<file path="src/rtl/sseg_display_scheduler.sv">
// Four-digit seven-segment scan driver: picks score (BCD via double dabble),
// raw guess nibbles, or a perimeter chase animation, and drives anodes/cathodes.
module sseg_display_scheduler #(
    parameter int REFRESH_DIV = 50000,
    parameter int ANIM_DIV    = 12500000
) (
    input  logic        CLK,
    input  logic        RESET_N,
    input  logic        disp_score,
    input  logic        sseg_mode,
    input  logic [13:0] score,
    input  logic [15:0] guess,
    output logic [3:0]  an,
    output logic [6:0]  seg,
    output logic        dp
);
    localparam int RW = (REFRESH_DIV > 2) ? $clog2(REFRESH_DIV) : 1;
    localparam int AW = (ANIM_DIV > 2) ? $clog2(ANIM_DIV) : 1;

    typedef enum logic [1:0] {S_IDLE, S_SHIFT, S_LATCH} state_t;

    logic [RW-1:0] r_ref_cnt;
    logic [1:0]    r_digit;
    logic [AW-1:0] r_anim_cnt;
    logic [3:0]    r_step;
    logic          r_mode_d;
    state_t        r_state, w_state_nxt;
    logic [29:0]   r_work;
    logic [13:0]   r_sample, r_last;
    logic [3:0]    r_bitcnt;
    logic [15:0]   r_bcd;
    logic [3:0]    r_an;
    logic [6:0]    r_seg;

    logic [13:0]   w_sat;
    logic          w_start, w_rise;
    logic [29:0]   w_adj;
    logic [3:0]    w_step_eff;
    logic [1:0]    w_owner;
    logic [2:0]    w_segidx;
    logic [3:0]    w_bcd_nib, w_guess_nib;
    logic          w_lead;
    logic [6:0]    w_seg_nxt;

    function automatic logic [6:0] f_glyph(input logic [3:0] n);
        case (n)
            4'd0: f_glyph = 7'b1000000;
            4'd1: f_glyph = 7'b1111001;
            4'd2: f_glyph = 7'b0100100;
            4'd3: f_glyph = 7'b0110000;
            4'd4: f_glyph = 7'b0011001;
            4'd5: f_glyph = 7'b0010010;
            4'd6: f_glyph = 7'b0000010;
            4'd7: f_glyph = 7'b1111000;
            4'd8: f_glyph = 7'b0000000;
            4'd9: f_glyph = 7'b0010000;
            default: f_glyph = 7'b1111111;
        endcase
    endfunction

    // Scan and animation timing
    always_ff @(posedge CLK or negedge RESET_N) begin
        if (!RESET_N) begin
            r_ref_cnt  <= '0;
            r_digit    <= 2'd0;
            r_anim_cnt <= '0;
            r_step     <= 4'd0;
            r_mode_d   <= 1'b0;
        end else begin
            r_mode_d <= sseg_mode;
            if (r_ref_cnt == RW'(REFRESH_DIV - 1)) begin
                r_ref_cnt <= '0;
                r_digit   <= r_digit + 2'd1;
            end else begin
                r_ref_cnt <= r_ref_cnt + RW'(1);
            end
            if (w_rise) begin
                r_anim_cnt <= '0;
                r_step     <= 4'd0;
            end else if (r_anim_cnt == AW'(ANIM_DIV - 1)) begin
                r_anim_cnt <= '0;
                r_step     <= (r_step == 4'd11) ? 4'd0 : r_step + 4'd1;
            end else begin
                r_anim_cnt <= r_anim_cnt + AW'(1);
            end
        end
    end

    assign w_rise = sseg_mode & ~r_mode_d;
    assign w_sat   = (score > 14'd9999) ? 14'd9999 : score;
    assign w_start = (w_sat != r_last);

    always_ff @(posedge CLK or negedge RESET_N) begin
        if (!RESET_N) r_state <= S_IDLE;
        else          r_state <= w_state_nxt;
    end

    always_comb begin
        w_state_nxt = r_state;
        case (r_state)
            S_IDLE:  if (w_start) w_state_nxt = S_SHIFT;
            S_SHIFT: if (r_bitcnt == 4'd13) w_state_nxt = S_LATCH;
            S_LATCH: w_state_nxt = S_IDLE;
            default: w_state_nxt = S_IDLE;
        endcase
    end

    // Add-3 on any BCD nibble >= 5 before each shift
    always_comb begin
        w_adj = r_work;
        for (int i = 0; i < 4; i++) begin
            if (r_work[14 + 4*i +: 4] >= 4'd5)
                w_adj[14 + 4*i +: 4] = r_work[14 + 4*i +: 4] + 4'd3;
        end
    end

    always_ff @(posedge CLK or negedge RESET_N) begin
        if (!RESET_N) begin
            r_work   <= '0;
            r_sample <= '0;
            r_last   <= '0;
            r_bitcnt <= 4'd0;
            r_bcd    <= '0;
        end else begin
            case (r_state)
                S_IDLE: if (w_start) begin
                    r_sample <= w_sat;
                    r_work   <= {16'd0, w_sat};
                    r_bitcnt <= 4'd0;
                end
                S_SHIFT: begin
                    r_work   <= w_adj << 1;
                    r_bitcnt <= r_bitcnt + 4'd1;
                end
                S_LATCH: begin
                    r_bcd  <= r_work[29:14];
                    r_last <= r_sample;
                end
                default: ;
            endcase
        end
    end

    // A rising sseg_mode shows step 0 on the very cycle it is seen
    assign w_step_eff = w_rise ? 4'd0 : r_step;

    always_comb begin
        w_owner  = 2'd3;
        w_segidx = 3'd0;
        case (w_step_eff)
            4'd0:  begin w_owner = 2'd3; w_segidx = 3'd0; end
            4'd1:  begin w_owner = 2'd2; w_segidx = 3'd0; end
            4'd2:  begin w_owner = 2'd1; w_segidx = 3'd0; end
            4'd3:  begin w_owner = 2'd0; w_segidx = 3'd0; end
            4'd4:  begin w_owner = 2'd0; w_segidx = 3'd1; end
            4'd5:  begin w_owner = 2'd0; w_segidx = 3'd2; end
            4'd6:  begin w_owner = 2'd0; w_segidx = 3'd3; end
            4'd7:  begin w_owner = 2'd1; w_segidx = 3'd3; end
            4'd8:  begin w_owner = 2'd2; w_segidx = 3'd3; end
            4'd9:  begin w_owner = 2'd3; w_segidx = 3'd3; end
            4'd10: begin w_owner = 2'd3; w_segidx = 3'd4; end
            4'd11: begin w_owner = 2'd3; w_segidx = 3'd5; end
            default: ;
        endcase
    end

    assign w_bcd_nib   = r_bcd[{r_digit, 2'b00} +: 4];
    assign w_guess_nib = guess[{r_digit, 2'b00} +: 4];

    always_comb begin
        w_lead = 1'b0;
        case (r_digit)
            2'd3: w_lead = (r_bcd[15:12] == 4'd0);
            2'd2: w_lead = (r_bcd[15:8]  == 8'd0);
            2'd1: w_lead = (r_bcd[15:4]  == 12'd0);
            default: w_lead = 1'b0;
        endcase
    end

    always_comb begin
        w_seg_nxt = 7'b1111111;
        if (sseg_mode) begin
            if (r_digit == w_owner) w_seg_nxt = ~(7'b0000001 << w_segidx);
        end else if (disp_score) begin
            if (!w_lead) w_seg_nxt = f_glyph(w_bcd_nib);
        end else begin
            w_seg_nxt = f_glyph(w_guess_nib);
        end
    end

    always_ff @(posedge CLK or negedge RESET_N) begin
        if (!RESET_N) begin
            r_an  <= 4'b1111;
            r_seg <= 7'b1111111;
        end else begin
            r_an  <= ~(4'b0001 << r_digit);
            r_seg <= w_seg_nxt;
        end
    end

    assign an  = r_an;
    assign seg = r_seg;
    assign dp  = 1'b1;
endmodule

</file>
<file path="config.mk">
export PLATFORM = ihp-sg13g2
export DESIGN_NAME = sseg_display_scheduler
export DESIGN_NICKNAME = d
export VERILOG_FILES = /design/src/rtl/sseg_display_scheduler.sv
export SDC_FILE = /design/constraint.sdc
export NUM_CORES = 1
export LEC_CHECK = 0
export ABC_AREA = 1
export BUFFER_PORTS_ARGS = -buffer_cell sg13g2_buf_1
export CORE_ASPECT_RATIO = 0.5
export CORE_UTILIZATION = 40
export DETAILED_ROUTE_END_ITERATION = 12
export PLACE_DENSITY_LB_ADDON = 0.1
export REMOVE_ABC_BUFFERS = 1
export SLEW_MARGIN = 0
export SYNTH_ARGS = -nofsm -noshare
export SYNTH_HDL_FRONTEND = slang
export SYNTH_SLANG_ARGS = --single-unit
</file>
<file path="constraint.sdc">
create_clock -name CLK -period 2.75 [get_ports CLK]
set_input_delay 0.1375 -clock CLK [delete_from_list [all_inputs] [get_ports CLK]]
set_output_delay 0.1375 -clock CLK [all_outputs]
set_load 0.05 [all_outputs]
</file>
==> flow_results.org, run 1 <==
** Setup path
- Element type at the critical path start :: flip-flop
- The worst setup path is of the reg2reg kind.
- Worst Reg2Reg Path Length in Cells :: 11
- Largest fanout on the critical path :: 8
- The worst register-to-register path has a setup slack of 1.06 ns.
- For the worst setup path, the data arrival time is 1.93 ns.
- Data required time of the critical path :: 2.99 ns
- STA classifies the critical path endpoint as a flip-flop.
- The worst register-to-register path ends at seg[5]$_DFF_PN1_.
- The worst register-to-register path begins at r_digit[1]$_DFFE_PN0P_.

** Clock tree
- CTS tree :: built
- Clock root buffer :: sg13g2_buf_8
- The clock reaches the later pin of the worst-skew pair after 0.36 ns.
- Clock sinks :: 138
- The longest clock path from root to sink contains 3 buffers.
- Buffers inserted during clock tree synthesis total 49.
- The H-tree was split into 5 levels.
- After clock tree synthesis, the repair step resized 0 gates.
- Clock transition at the register clock pins on the worst setup and hold paths after CTS :: 0.03 ns

** Placement
- Detailed placement ended at an HPWL of 16600 um.
- Routability-driven placement finished with a final weighted congestion of 0.460.
- During placement, the flow inserted port buffers numbering 44.

** Global routing
- Most Crowded Layer GR :: Metal2
- Summed over all layers, the global routing overflow is 0.
- Entering global routing, the biggest net connects 17 pins.
- Number of antenna violations at the first check in global routing :: 0
- Global routing used 10.6% of the available Metal3 tracks.
- Wire length of the first global-routing pass :: 36600 um
- For this run, global-route usage on Metal4 was measured as 0%.
- Global routing used 15.2% of the available Metal2 tracks.
- Global routing used 6.32% of the available tracks.
- Number of global-route vias before repair :: 6185

** Logic synthesis
- Area share of the largest cell type after synthesis :: 51.4%
- By area the synthesized netlist is led by sg13g2_dfrbpq_1 (51%), sg13g2_nand2_1 (10%), sg13g2_nand3_1 (6.3%), sg13g2_nor2_1 (5.9%), sg13g2_inv_1 (4.8%).
- The synthesized netlist devotes 30.0% of its cell area to simple gates.
- Proportion of synthesized area in mux cells :: 1.24%
- The synthesized netlist devotes 8.15% of its cell area to compound gates.
- Cell count after synthesis :: 909
- Dominant synthesized flop cell :: sg13g2_dfrbpq_1
- Cell type contributing the most total cell area after synthesis :: sg13g2_dfrbpq_1
- Main combinational cell family by area after synthesis :: simple AND/OR/NAND/NOR gates
- Number of warning messages in the yosys log :: 1
- Of the total synthesized cell area, the portion taken by XOR and XNOR cells is 1.65%.
- Portion of the post-synthesis area used by sequential elements :: 51.4%
- Averaged over all synthesized cells, the footprint is 14.5 um^2.
- The synthesized netlist contains 30 unique library cells.
- The mapped netlist covers 13200 um^2.
- After synthesis the netlist holds a flip-flop and latch count of 138.

** Worst hold path
- Worst Hold Path Cells :: 3
- Hold WC Path Type :: in2reg
- The startpoint identified for the worst hold timing path is score[4].
- The worst hold path terminates at r_sample[4]$_DFFE_PN0P_.

** Floorplanning
- Die area :: 47600 um^2
- Width of the die :: 292 um
- 46 I/O pins were placed.
- In this run the core area contains 33 standard-cell rows.
- From bottom edge to top edge, the die measures 163 um.
- Initial core utilization :: 41.2%
- The design received a total of 0 well taps at floorplan.
- Core area :: 31900 um^2

** Power and ir drop
- Peak supply drop :: 0.0218 V
- In this run the static leakage power is 1130 nW.
- Total power for the finished layout comes to 0.00720 W.
- In this run the power density over the cells is 476 nW/um^2.

** Job
- Across the run, the number of max-cap violations was 0.

** STA
- Final Slew Violations :: 0
- In the final timing run, aggregate negative setup slack is 0 ns.
- Fin Clk Skew :: 0.00620 ns
- Setup violations remaining at the end of the flow were counted as 0.
- The final-report hold violation count came to 0.
- At the pin with the least slew margin, the transition time is 0.392 ns.
- Worst slew margin relative to its limit :: 84.4%
- For this run, the top clock speed supported by timing is 592 MHz.
- Unrepaired setup endpoints after global routing :: false
- The number of max-fanout violations in the final report was 1.
- Share of the cycle needed by the critical path after routing :: 61.4%
- Final worst path period need :: 1.69 ns

** Drt
- DR vias :: 6075
- Routed wire length per instance :: 21.2 um
- Remaining antenna violation count after routing :: 0
- Total detailed-routing wirelength :: 22000 um
- Routed vias/inst :: 5.84
- The first detailed-routing pass took 4 iterations.
- The first routing iteration left 247 violations.
- DRC :: 0

** Finish
- # nets final :: 1066
- The area growth from synthesis to layout is 15.0%.
- In the final layout, the share of cells above drive strength 1 is 6.63%.
- Diode insertion count for antenna repair :: 0

** Status
- Violated checks :: fanout limit
- Status :: finished with violations
## metrics by stage
step	util, %	setup slack [ns]	hold WS, ns	cell area (um^2)	cells
2_1_floorplan	-	1.01	0.170	12800	875
3_3_place_gp	42.5	0.795	0.268	13600	980
3_5_place_dp	42.5	0.736	0.270	13600	980
4_1_cts	47.4	1.06	0.0132	15100	1040
5_1_grt	47.4	0.860	0.0353	15100	1040
6_report	47.4	1.06	0.0462	15100	1040
## worst max-delay path by stage
stage / cells past startpoint / to / startpoint / slack, ns
2_1_floorplan: 7 / r_work[10]$_DFFE_PN0P_ / r_state[0]$_DFFE_PN0P_ / 1.01
3_3_place_gp: 19 / r_work[27]$_DFFE_PN0P_ / score[5] / 0.80
3_5_place_dp: 19 / r_sample[12]$_DFFE_PN0P_ / score[4] / 0.74
4_1_cts: 13 / r_sample[12]$_DFFE_PN0P_ / r_last[13]$_DFFE_PN0P_ / 1.06
5_1_grt: 13 / r_work[29]$_DFFE_PN0P_ / r_last[13]$_DFFE_PN0P_ / 0.86
6_report: 11 / seg[5]$_DFF_PN1_ / r_digit[1]$_DFFE_PN0P_ / 1.06
## power by group
group	internal, W	total (W)	switching [W]
Clock	0.00173	0.00246	0.000730
Sequential	0.00343	0.00364	0.000204
Combinational	0.000442	0.00110	0.000658
Total	0.00561	0.00720	0.00159
## kinds of logic (layout without fill, tap and decap cells)
kind of cell / count (synthesis) / count (layout)
DFF: 138 / 138
other: 1 / 1
AOI/OAI and AO/OA: 114 / 114
muxes: 9 / 9
and+or+nand+nor: 482 / 482
buffers and inverters: 150 / 281
xor gates and xnor gates: 15 / 15
## layer usage
metal	vias up	part of all wire, %	routed length [um]
Metal5	-	0.11	24
Metal3	71	46	10100
Metal1	3304	-	-
Metal4	2	1.3	285
Metal2	2698	53	11600
## timing repair
item | CTS | global route
hold buffers | 1 | 0
setup buffers | 0 | 0
endpoints found under the hold margin | 1 | 0
## synthesized netlist by cell type, types with 2 or more instances
| master | count |
|---|---|
| sg13g2_nand2_1 | 186 |
| sg13g2_dfrbpq_1 | 138 |
| sg13g2_inv_1 | 116 |
| sg13g2_nor2_1 | 107 |
| sg13g2_nand3_1 | 91 |
| sg13g2_o21ai_1 | 55 |
| sg13g2_a21oi_1 | 44 |
| sg13g2_nor3_1 | 30 |
| sg13g2_buf_1 | 21 |
| sg13g2_nand2b_1 | 13 |
| sg13g2_xnor2_1 | 11 |
| sg13g2_nand4_1 | 10 |
| sg13g2_a22oi_1 | 9 |
| sg13g2_mux2_1 | 9 |
| sg13g2_nor2b_1 | 9 |
| sg13g2_nor4_1 | 9 |
| sg13g2_nand2_2 | 8 |
| sg13g2_a21o_1 | 6 |
| sg13g2_buf_2 | 5 |
| sg13g2_buf_8 | 5 |
| sg13g2_nor2_2 | 4 |
| sg13g2_nor2b_2 | 4 |
| sg13g2_xor2_1 | 4 |
| sg13g2_buf_4 | 3 |
| sg13g2_nand3b_1 | 3 |
| sg13g2_nor3_2 | 3 |
| sg13g2_and2_1 | 2 |
| sg13g2_or2_1 | 2 |
## state kept, by name, indices dropped and copies added (netlist names)
signal and flops:
an 4, r_anim_cnt 24, r_bcd 16, r_bitcnt 4
r_digit 2, r_last 14, r_mode_d 1, r_ref_cnt 16
r_sample 14, r_state 2, r_step 4, r_work 30
seg 7
## layout make-up
class | instances | area (um^2)
Sequential cell | 138 | 6760
Timing Repair Buffer | 106 | 780
Multi-Input combinational cell | 620 | 5400
Inverter | 116 | 631
Tie cell | 1 | 7.26
Clock buffer | 49 | 1500
Clock inverter | 10 | 54.4
Fill cell | 1893 | 16800
## cells in the final DEF (no fill, tap or decap), drive strengths merged, types with 33 or more instances in the layout
cell	count
a21oi	44
buf	154
dfrbpq	138
inv	126
nand2	194
nand3	91
nor2	111
nor3	33
o21ai	55
## worst max-delay path, stage by stage (launching register included)
cell and delay, ns:
sg13g2_dfrbpq_1 0.21, sg13g2_inv_1 0.12, sg13g2_nor2_1 0.10, sg13g2_buf_1 0.18, sg13g2_nand2_1 0.06, sg13g2_nand4_1 0.19, sg13g2_nor2_1 0.19, sg13g2_inv_1 0.08
sg13g2_a21oi_1 0.18, sg13g2_o21ai_1 0.08, sg13g2_a21oi_1 0.09, sg13g2_nand2b_1 0.09
(Power assumes the default switching activity.)
==> run 2: changes to the inputs <==
- ABC_AREA: 1 -> 0
- clock period: 2.75 -> 1.7 ns (I/O delays scaled with it)
==> run 2 against run 1 <==
The run still ends with fanout limit unresolved. Cell count is 15% lower. Flip-flop and latch count did not move. Largest cell class unchanged. Clock power is 63% higher. Global-route usage is 0.18 points higher. Clock skew up 0.0011 ns.
==> flow_results.org, run 2 <==
** Drt
- The first routing iteration left 235 violations.
- Remaining antenna violation count after routing :: 0
- Total detailed-routing wirelength :: 22100 um
- Routed wire length per instance :: 25.1 um
- Dividing the detail-routed via count by the number of cells gives 6.26.
- For this run, the detailed router's first-pass iteration total came to 4.
- DRC :: 0
- The final route contains 5520 vias.

** Worst hold path
- The worst hold path belongs to the class in2reg.
- Worst Hold Path Cells :: 4

** Setup path
- Crit path depth :: 9
- Largest fanout on the critical path :: 8
- Data required time of the critical path :: 1.93 ns
- The number of cells on the worst reg-to-reg path is 9.
- Dominant delay contributor by cell family on the critical path :: simple AND/OR/NAND/NOR gates
- Cell with the most instances on the worst path :: sg13g2_o21ai_1
- Slowest CP cell :: sg13g2_and4_1
- Worst stage delay on the critical path :: 0.29 ns
- Data arrives at the worst endpoint at 1.80 ns.
- The signal on the critical path passes through xnor2_1, and3_1, o21ai_1, a221oi_1, and4_1, buf_1, buf_1, o21ai_1, o21ai_1.
- Number of buffer and inverter instances along the worst setup path :: 2
- Category of the worst setup path capture point :: flip-flop
- Element type at the critical path start :: flip-flop
- Path type of the worst setup path :: reg2reg

** Floorplanning
- Once the floorplan was initialized, standard cells occupied 41.0% of the core.
- Width of the die :: 291 um
- From bottom edge to top edge, the die measures 163 um.
- Number of well taps :: 0
- In this run the standard cell core region covers 31900 um^2.
- I/O pin count :: 46
- Die area :: 47300 um^2
- Std cell rows :: 33

** Global routing
- Grt total ovfl :: 0
- Wire length of the first global-routing pass :: 36800 um
- Pin count of the biggest net entering global routing :: 17
- Number of antenna violations at the first check in global routing :: 0
- Number of global-route vias before repair :: 5893
- All-layer global routing usage :: 6.50%

** STA
- The final-report hold violation count came to 0.
- Setup violations remaining at the end of the flow were counted as 0.
- For the final database, setup skew stands at 0.00725 ns.
- Setup repair after global routing left no endpoint under its margin.
- At the pin with the least slew margin, the transition time is 0.272 ns.
- Share of the cycle needed by the critical path after routing :: 92.5%
- The number of max-fanout violations in the final report was 1.
- Timing-limited maximum frequency :: 636 MHz
- Worst slew margin relative to its limit :: 89.2%
- Final worst path period need :: 1.57 ns
- The max-slew violation count is 0.

** Clock tree
- Clock transition at the register clock pins on the worst setup and hold paths after CTS :: 0.02 ns
- Post-CTS setup-driven buffer insertion count :: 0
- Number of CTS-inserted buffers :: 49
- Latest clock arrival within the worst-skew pair :: 0.37 ns
- Number of buffers on the longest clock path :: 3
- Clock tree synthesis found a total of 138 sinks.
- TritonCTS built the clock tree.
- H-tree depth :: 5
- In this run the clock root is driven by a sg13g2_buf_8.

** Finish
- The library cell used most frequently in the layout, excluding fill and tap cells, is sg13g2_dfrbpq_1.
- Largest registers in the final layout :: r_work x30, r_anim_cnt x24
- P&R area growth vs syn :: 15.3%
- In the layout the commonest cells are sg13g2_dfrbpq_1 (138), sg13g2_buf_1 (104), sg13g2_o21ai_1 (90).
- Area taken by multi-input logic gates :: 5440 um^2
- After the last flow step, the layout net total stands at 908.
- Measured on the finished design, the core utilization comes to 47.3%.
- The register with the most flip-flops in the layout has 30 of them.
- Share of final-layout standard cells stronger than drive strength 1 :: 8.50%
- Ranked by flip-flop count, first place goes to r_work.
- 0 antenna diodes ended up in the layout.
- Sequential Area :: 6760 um^2
- Fillcell total :: 1865

** Status
- The run finished, with violations left.
- The checks that failed: fanout limit.

** Logic synthesis
- Number of warning messages in the yosys log :: 1
- Synthesis instantiated 39 different standard cells from the library.
- Portion of the post-synthesis area used by sequential elements :: 51.7%
- Area of the mapped netlist :: 13100 um^2
- Mean post-synth cell area :: 17.4 um^2
- In this run the biggest area consumer among cell types represents 51.7% of the synthesized area.
- In the post-synthesis netlist, the biggest area contributors are sg13g2_dfrbpq_1 (52%), sg13g2_o21ai_1 (6.2%), sg13g2_nor2_1 (4.1%), sg13g2_xnor2_1 (3.6%), sg13g2_mux2_1 (3.3%).
- The biggest area contributor in the post-synthesis netlist is sg13g2_dfrbpq_1.
- Most common library cells after synthesis :: sg13g2_dfrbpq_1 (138), sg13g2_o21ai_1 (90), sg13g2_nor2_1 (74), sg13g2_nand2_1 (58), sg13g2_inv_1 (50)
- For this run, the leading register cell type out of synthesis is sg13g2_dfrbpq_1.
- Number of register bits inferred by synthesis :: 138
- After technology mapping, the gate count stands at 752.
- sg13g2_dfrbpq_1 is the most common cell in the netlist.

** Power and ir drop
- Clock group share of total power :: 34.3%
- Net switching is 22.0% of the power.
- The internal portion of the total power is 0.00914 W.
- Sequential group share of total power :: 51.0%
- Power spent charging and discharging nets :: 0.00258 W
- Combinational logic burns 14.8% of the power.
- Pleak :: 1140 nW
- Power, Total :: 0.0117 W
- Pwr per Cell Area :: 778 nW/um^2
- IR analysis of the VDD net gives a maximum drop of 0.0233 V.

** Job
- MaxCap Viol Count :: 0

** Placement
- HPWL reported at the end of detailed placement :: 16400 um
- During placement, the flow inserted port buffers numbering 44.
- At the end of routability-driven placement, the weighted congestion stood at 0.464.
run 2: cell types whose count changed after synthesis, sizes merged, moves of 20 or more:
cell,change
nand2,-136
nand3,-73
inv,-66
nor2,-35
o21ai,+35
xnor2,+21
buf,+20
xor2,+20
run 2: worst register-to-register path, delay by kind of cell, from the launching register on:
kind | cells | stage delay (ns)
DFF | 1 | 0.20
AOI/OAI and AO/OA | 4 | 0.36
xor gates and xnor gates | 1 | 0.11
buffers and inverters | 2 | 0.34
and+or+nand+nor | 2 | 0.43
run 2: area by class of cell:
cell class	instances	share of cell area, %
clock buffers	49	9.98
clock inverters	10	0.361
multi-input cells	509	36.1
repair buffers	125	6.83
inverters	50	1.81
flip-flops and latches	138	44.9
tie cells	1	0.0482
run 2: worst paths after layout:
path | start | end | slack, ns
setup / recovery | r_last[4]$_DFFE_PN0P_ | r_sample[12]$_DFFE_PN0P_ | 0.13
hold reg to reg | r_ref_cnt[3]$_DFF_PN0_ | r_ref_cnt[3]$_DFF_PN0_ | 0.28
hold / removal | score[2] | r_sample[2]$_DFFE_PN0P_ | 0.04
min in group asynchronous | RESET_N | r_work[22]$_DFFE_PN0P_ | 0.08
setup reg to reg | r_last[4]$_DFFE_PN0P_ | r_sample[12]$_DFFE_PN0P_ | 0.13
max in group asynchronous | RESET_N | r_anim_cnt[12]$_DFF_PN0_ | 1.06
run 2: routing by layer:
layer | vias up | global-route usage, % | wire length (um)
Metal5 | - | 0 | 0
Metal1 | 2936 | - | -
Metal2 | 2525 | 15.9 | 11900
Metal3 | 59 | 10.7 | 10000
Metal4 | 0 | 0 | 237
run 2: logic make-up after synthesis:
kind of cell	count (synthesis)	synth area share, %
and+or+nand+nor	268	18.1
DFF	138	51.7
muxes	32	5.66
buffers and inverters	104	6.62
other	1	0.0555
AOI/OAI and AO/OA	153	11.6
xor gates and xnor gates	56	6.22
run 2: repair_timing:
action	in CTS	in global routing
resized for setup	0	1
endpoints found under the setup margin	0	1
hold buffers	4	0
hold endpoints to repair	4	0
run 2: through the flow:
stage	setup TNS [ns]	hold WS, ns	worst slack (ns)	area (um^2)	std cells
after floorplan	-0.773	0.117	-0.0434	12500	698
after global placement	-0.00529	0.271	-0.00310	13400	818
after detailed placement	-0.0336	0.275	-0.0170	13400	819
after CTS	0	0.0201	0.130	15100	882
after global routing	0	0.0393	0.00123	15100	882
final	0	0.0406	0.127	15100	882
run 2: power by group through the flow:
stage | clock (W) | combinational, W | sequential [W]
floorplan | 0 | 0.00127 | 0.00587
global placement | 0 | 0.00172 | 0.00601
detailed placement | 0 | 0.00172 | 0.00601
CTS | 0.00407 | 0.00174 | 0.00598
global route | 0.00424 | 0.00198 | 0.00606
finish | 0.00402 | 0.00173 | 0.00597
==> run 3: changes to the inputs <==
==> constraint.sdc (replaced) <==
create_clock -name CLK -period 1.7 [get_ports CLK]
set_input_delay 0.255 -clock CLK [delete_from_list [all_inputs] [get_ports CLK]]
set_output_delay 0.255 -clock CLK [all_outputs]
set_load 0.05 [all_outputs]
==> run 3 against run 2 <==
Fmax increased by 1.5%. Core utilization rose by 0.84 points. Final area rose by 1.8%. Clock power about the same. The run still ends with fanout limit unresolved. Register-to-register slack better by 0.02 ns. Sequential power hardly changed. Flip-flop and latch count stayed put. Highest routed layer unchanged. Die area stayed put. Non-clock buffer count is 26 higher. Largest power group unchanged. Cell count is 2.9% higher. Count of clock-buffer cells in the layout is the same. Largest cell class unchanged.
==> flow_results.org, run 3 (synthesized netlist as in run 2, its figures left out) <==
** Finish
- # nets final :: 934
- From synthesis to final layout, the design area changed by 17.3%.
- Fillcell total :: 1848
- The largest registers in the layout are r_work x30, r_anim_cnt x24.
- In the layout the commonest cells are sg13g2_dfrbpq_1 (138), sg13g2_buf_1 (121), sg13g2_o21ai_1 (90).
- Commonest non-fill, non-tap cell in the layout :: sg13g2_dfrbpq_1
- Largest register FFs :: 30
- Share of final-layout standard cells stronger than drive strength 1 :: 9.69%
- The register with the most flip-flops in the final layout is r_work.
- The number of antenna diodes in the final layout is 0.

** Floorplanning
- I/O pin count :: 46
- Std cell rows :: 33
- The core region is 31900 um^2.
- The floorplan step set the die width to 291 um.
- The die is 163 um tall.
- Number of well taps :: 0
- Die area :: 47300 um^2
- For this configuration, the core starts out at a cell density of 41.0%.

** Drt
- Metal2 layer wirelength in the final routing :: 11900 um
- Total iterations of the first detailed-routing run :: 4
- After the first detailed-routing iteration, the DRC count stood at 239.
- Topmost layer with routed signal wires :: Metal4
- Total detailed-routing wirelength :: 22800 um
- Wire segments on Metal3 add up to 10400 um in the final route.
- The routed design uses 497 um of Metal4 wire.
- The routed layout has 5603 vias.
- After detailed routing, the number of vias per cell comes to 6.17.
- The detail route stage leaves a number of antenna-violating nets equal to 0.
- Routed wire length per instance :: 25.1 um
- DRC :: 0

** Worst hold path
- The tightest min-delay check is of the in2reg type.

** STA
- Timing would allow up to 645 MHz.
- The clock arrives with 0.00691 ns of skew.
- Pins over their fanout limit :: 1
- At the pin with the least slew margin, the transition time is 0.393 ns.
- The max-slew violation count is 0.
- Worst slew margin relative to its limit :: 84.3%
- Of the available clock period, the critical path in the final layout requires 91.2%.
- The worst path needs 1.55 ns of the cycle, external delays included.
- Hold Violations, Final :: 0
- On the final layout, the worst hold slack is 0.170 ns.
- Setup violations remaining at the end of the flow were counted as 0.
- Setup repair after global routing left no endpoint under its margin.

** Clock tree
- Clock tree synthesis inserted a total of 49 buffers.
- Post-CTS setup-driven buffer insertion count :: 0
- Clock root buffer :: sg13g2_buf_8
- Hold-fix buffers at CTS :: 0
- Number of buffers on the longest clock path :: 3
- H-tree depth :: 5
- Clock transition at the register clock pins on the worst setup and hold paths after CTS :: 0.03 ns
- For this design, the sink count on the clock tree is 138.
- For the worst-skew pair, the clock arrives at the later sink with an insertion delay of 0.37 ns.
- CTS tree :: built

** Global routing
- Number of antenna violations at the first check in global routing :: 0
- Number of global-route vias before repair :: 5946
- Grt total ovfl :: 0
- Pin count of the biggest net entering global routing :: 17
- Global routing consumed, over all layers together, 6.57% of the routing resources.
- The first global-routing pass estimated 37100 um of wire.

** Setup path
- The worst register-to-register path has a depth of 7.
- For the worst setup path, the data required time is 1.95 ns.
- Signal arrival time at the worst endpoint :: 1.80 ns
- Crit path to :: r_anim_cnt[23]$_DFF_PN0_
- Launching instance or port of the critical path :: r_anim_cnt[1]$_DFF_PN0_
- Reg2reg start :: r_anim_cnt[1]$_DFF_PN0_
- The worst setup path is launched from a flip-flop.
- Largest fanout on the critical path :: 7
- In this run the critical register-to-register path is captured at r_anim_cnt[23]$_DFF_PN0_.
- R2r setup slk :: 0.15 ns
- The setup path with the least slack is of type reg2reg.
- STA classifies the critical path endpoint as a flip-flop.

** Power and ir drop
- Peak supply drop :: 0.0274 V
- Summed over all cells, the static leakage comes to 1130 nW.
- Pwr per Cell Area :: 768 nW/um^2
- Power, Total :: 0.0118 W

** Job
- Across the run, the number of max-cap violations was 0.

** Placement
- HPWL reported at the end of detailed placement :: 17000 um
- Global placement routability congestion :: 0.463
- Input and output buffers added on the ports amount to 44.

** Status
- The final reports fail on fanout limit.
- The flow ran to the end, but the final reports show violations.
## run 3: cell types whose count changed in the layout (fill, tap and decap cells not counted), sizes merged
| cell | delta |
|---|---|
| buf | +30 |
| dlygate4sd3 | -4 |
## run 3: worst min-delay path by stage
stage	startpoint	to	slack [ns]	cells past startpoint
global route	score[13]	r_sample[13]$_DFFE_PN0P_	0.16	2
detailed placement	r_ref_cnt[3]$_DFF_PN0_	r_ref_cnt[3]$_DFF_PN0_	0.27	1
CTS	disp_score	seg[6]$_DFF_PN1_	0.14	3
floorplan	r_ref_cnt[3]$_DFF_PN0_	r_ref_cnt[3]$_DFF_PN0_	0.26	1
global placement	r_ref_cnt[3]$_DFF_PN0_	r_ref_cnt[3]$_DFF_PN0_	0.27	1
finish	disp_score	seg[6]$_DFF_PN1_	0.17	3
## run 3: per-stage QoR
step	setup WS, ns	area (um^2)	cells	util, %	TNS (ns)
after global placement	-0.0979	13800	846	43.2	-2.81
after global routing	0.0186	15300	908	48.1	0
after detailed placement	-0.118	13800	849	43.2	-3.76
after floorplan	-0.213	12500	698	-	-7.50
final	0.150	15300	908	48.1	0
after CTS	0.118	15300	908	48.1	0
## run 3: area by class of cell
cell class	instances	area [um^2]	area share [%]
Clock buffer	49	1500	9.81
Clock inverter	10	54.4	0.355
Inverter	50	272	1.77
Multi-Input combinational cell	509	5440	35.5
Sequential cell	138	6760	44.1
Tie cell	1	7.26	0.0473
Timing Repair Buffer	151	1300	8.46
## run 3: per-layer routing
| metal | GRT usage, % | up-vias |
|---|---|---|
| Metal1 | - | 2984 |
| Metal2 | 16.0 | 2544 |
| Metal4 | 0 | 0 |
| Metal3 | 10.9 | 75 |
| Metal5 | 0 | - |
## run 3: power breakdown
group / switching (W) / internal, W / total (W)
combinational: 0.000970 / 0.000826 / 0.00180
clock: 0.00119 / 0.00280 / 0.00400
sequential: 0.000427 / 0.00555 / 0.00597
total: 0.00259 / 0.00918 / 0.0118
## run 3: repair_timing
action,CTS,global route
hold endpoints to repair,0,0
resized for setup,0,1
endpoints found under the setup margin,0,1
## run 3: worst max-delay path: stages (launching register included)
cell and delay [ns]:
sg13g2_dfrbpq_1 0.21, sg13g2_and4_2 0.21, sg13g2_nand4_1 0.19, sg13g2_nor4_2 0.19, sg13g2_and4_2 0.29, sg13g2_nand4_1 0.15, sg13g2_xor2_1 0.14, sg13g2_nor2_2 0.05
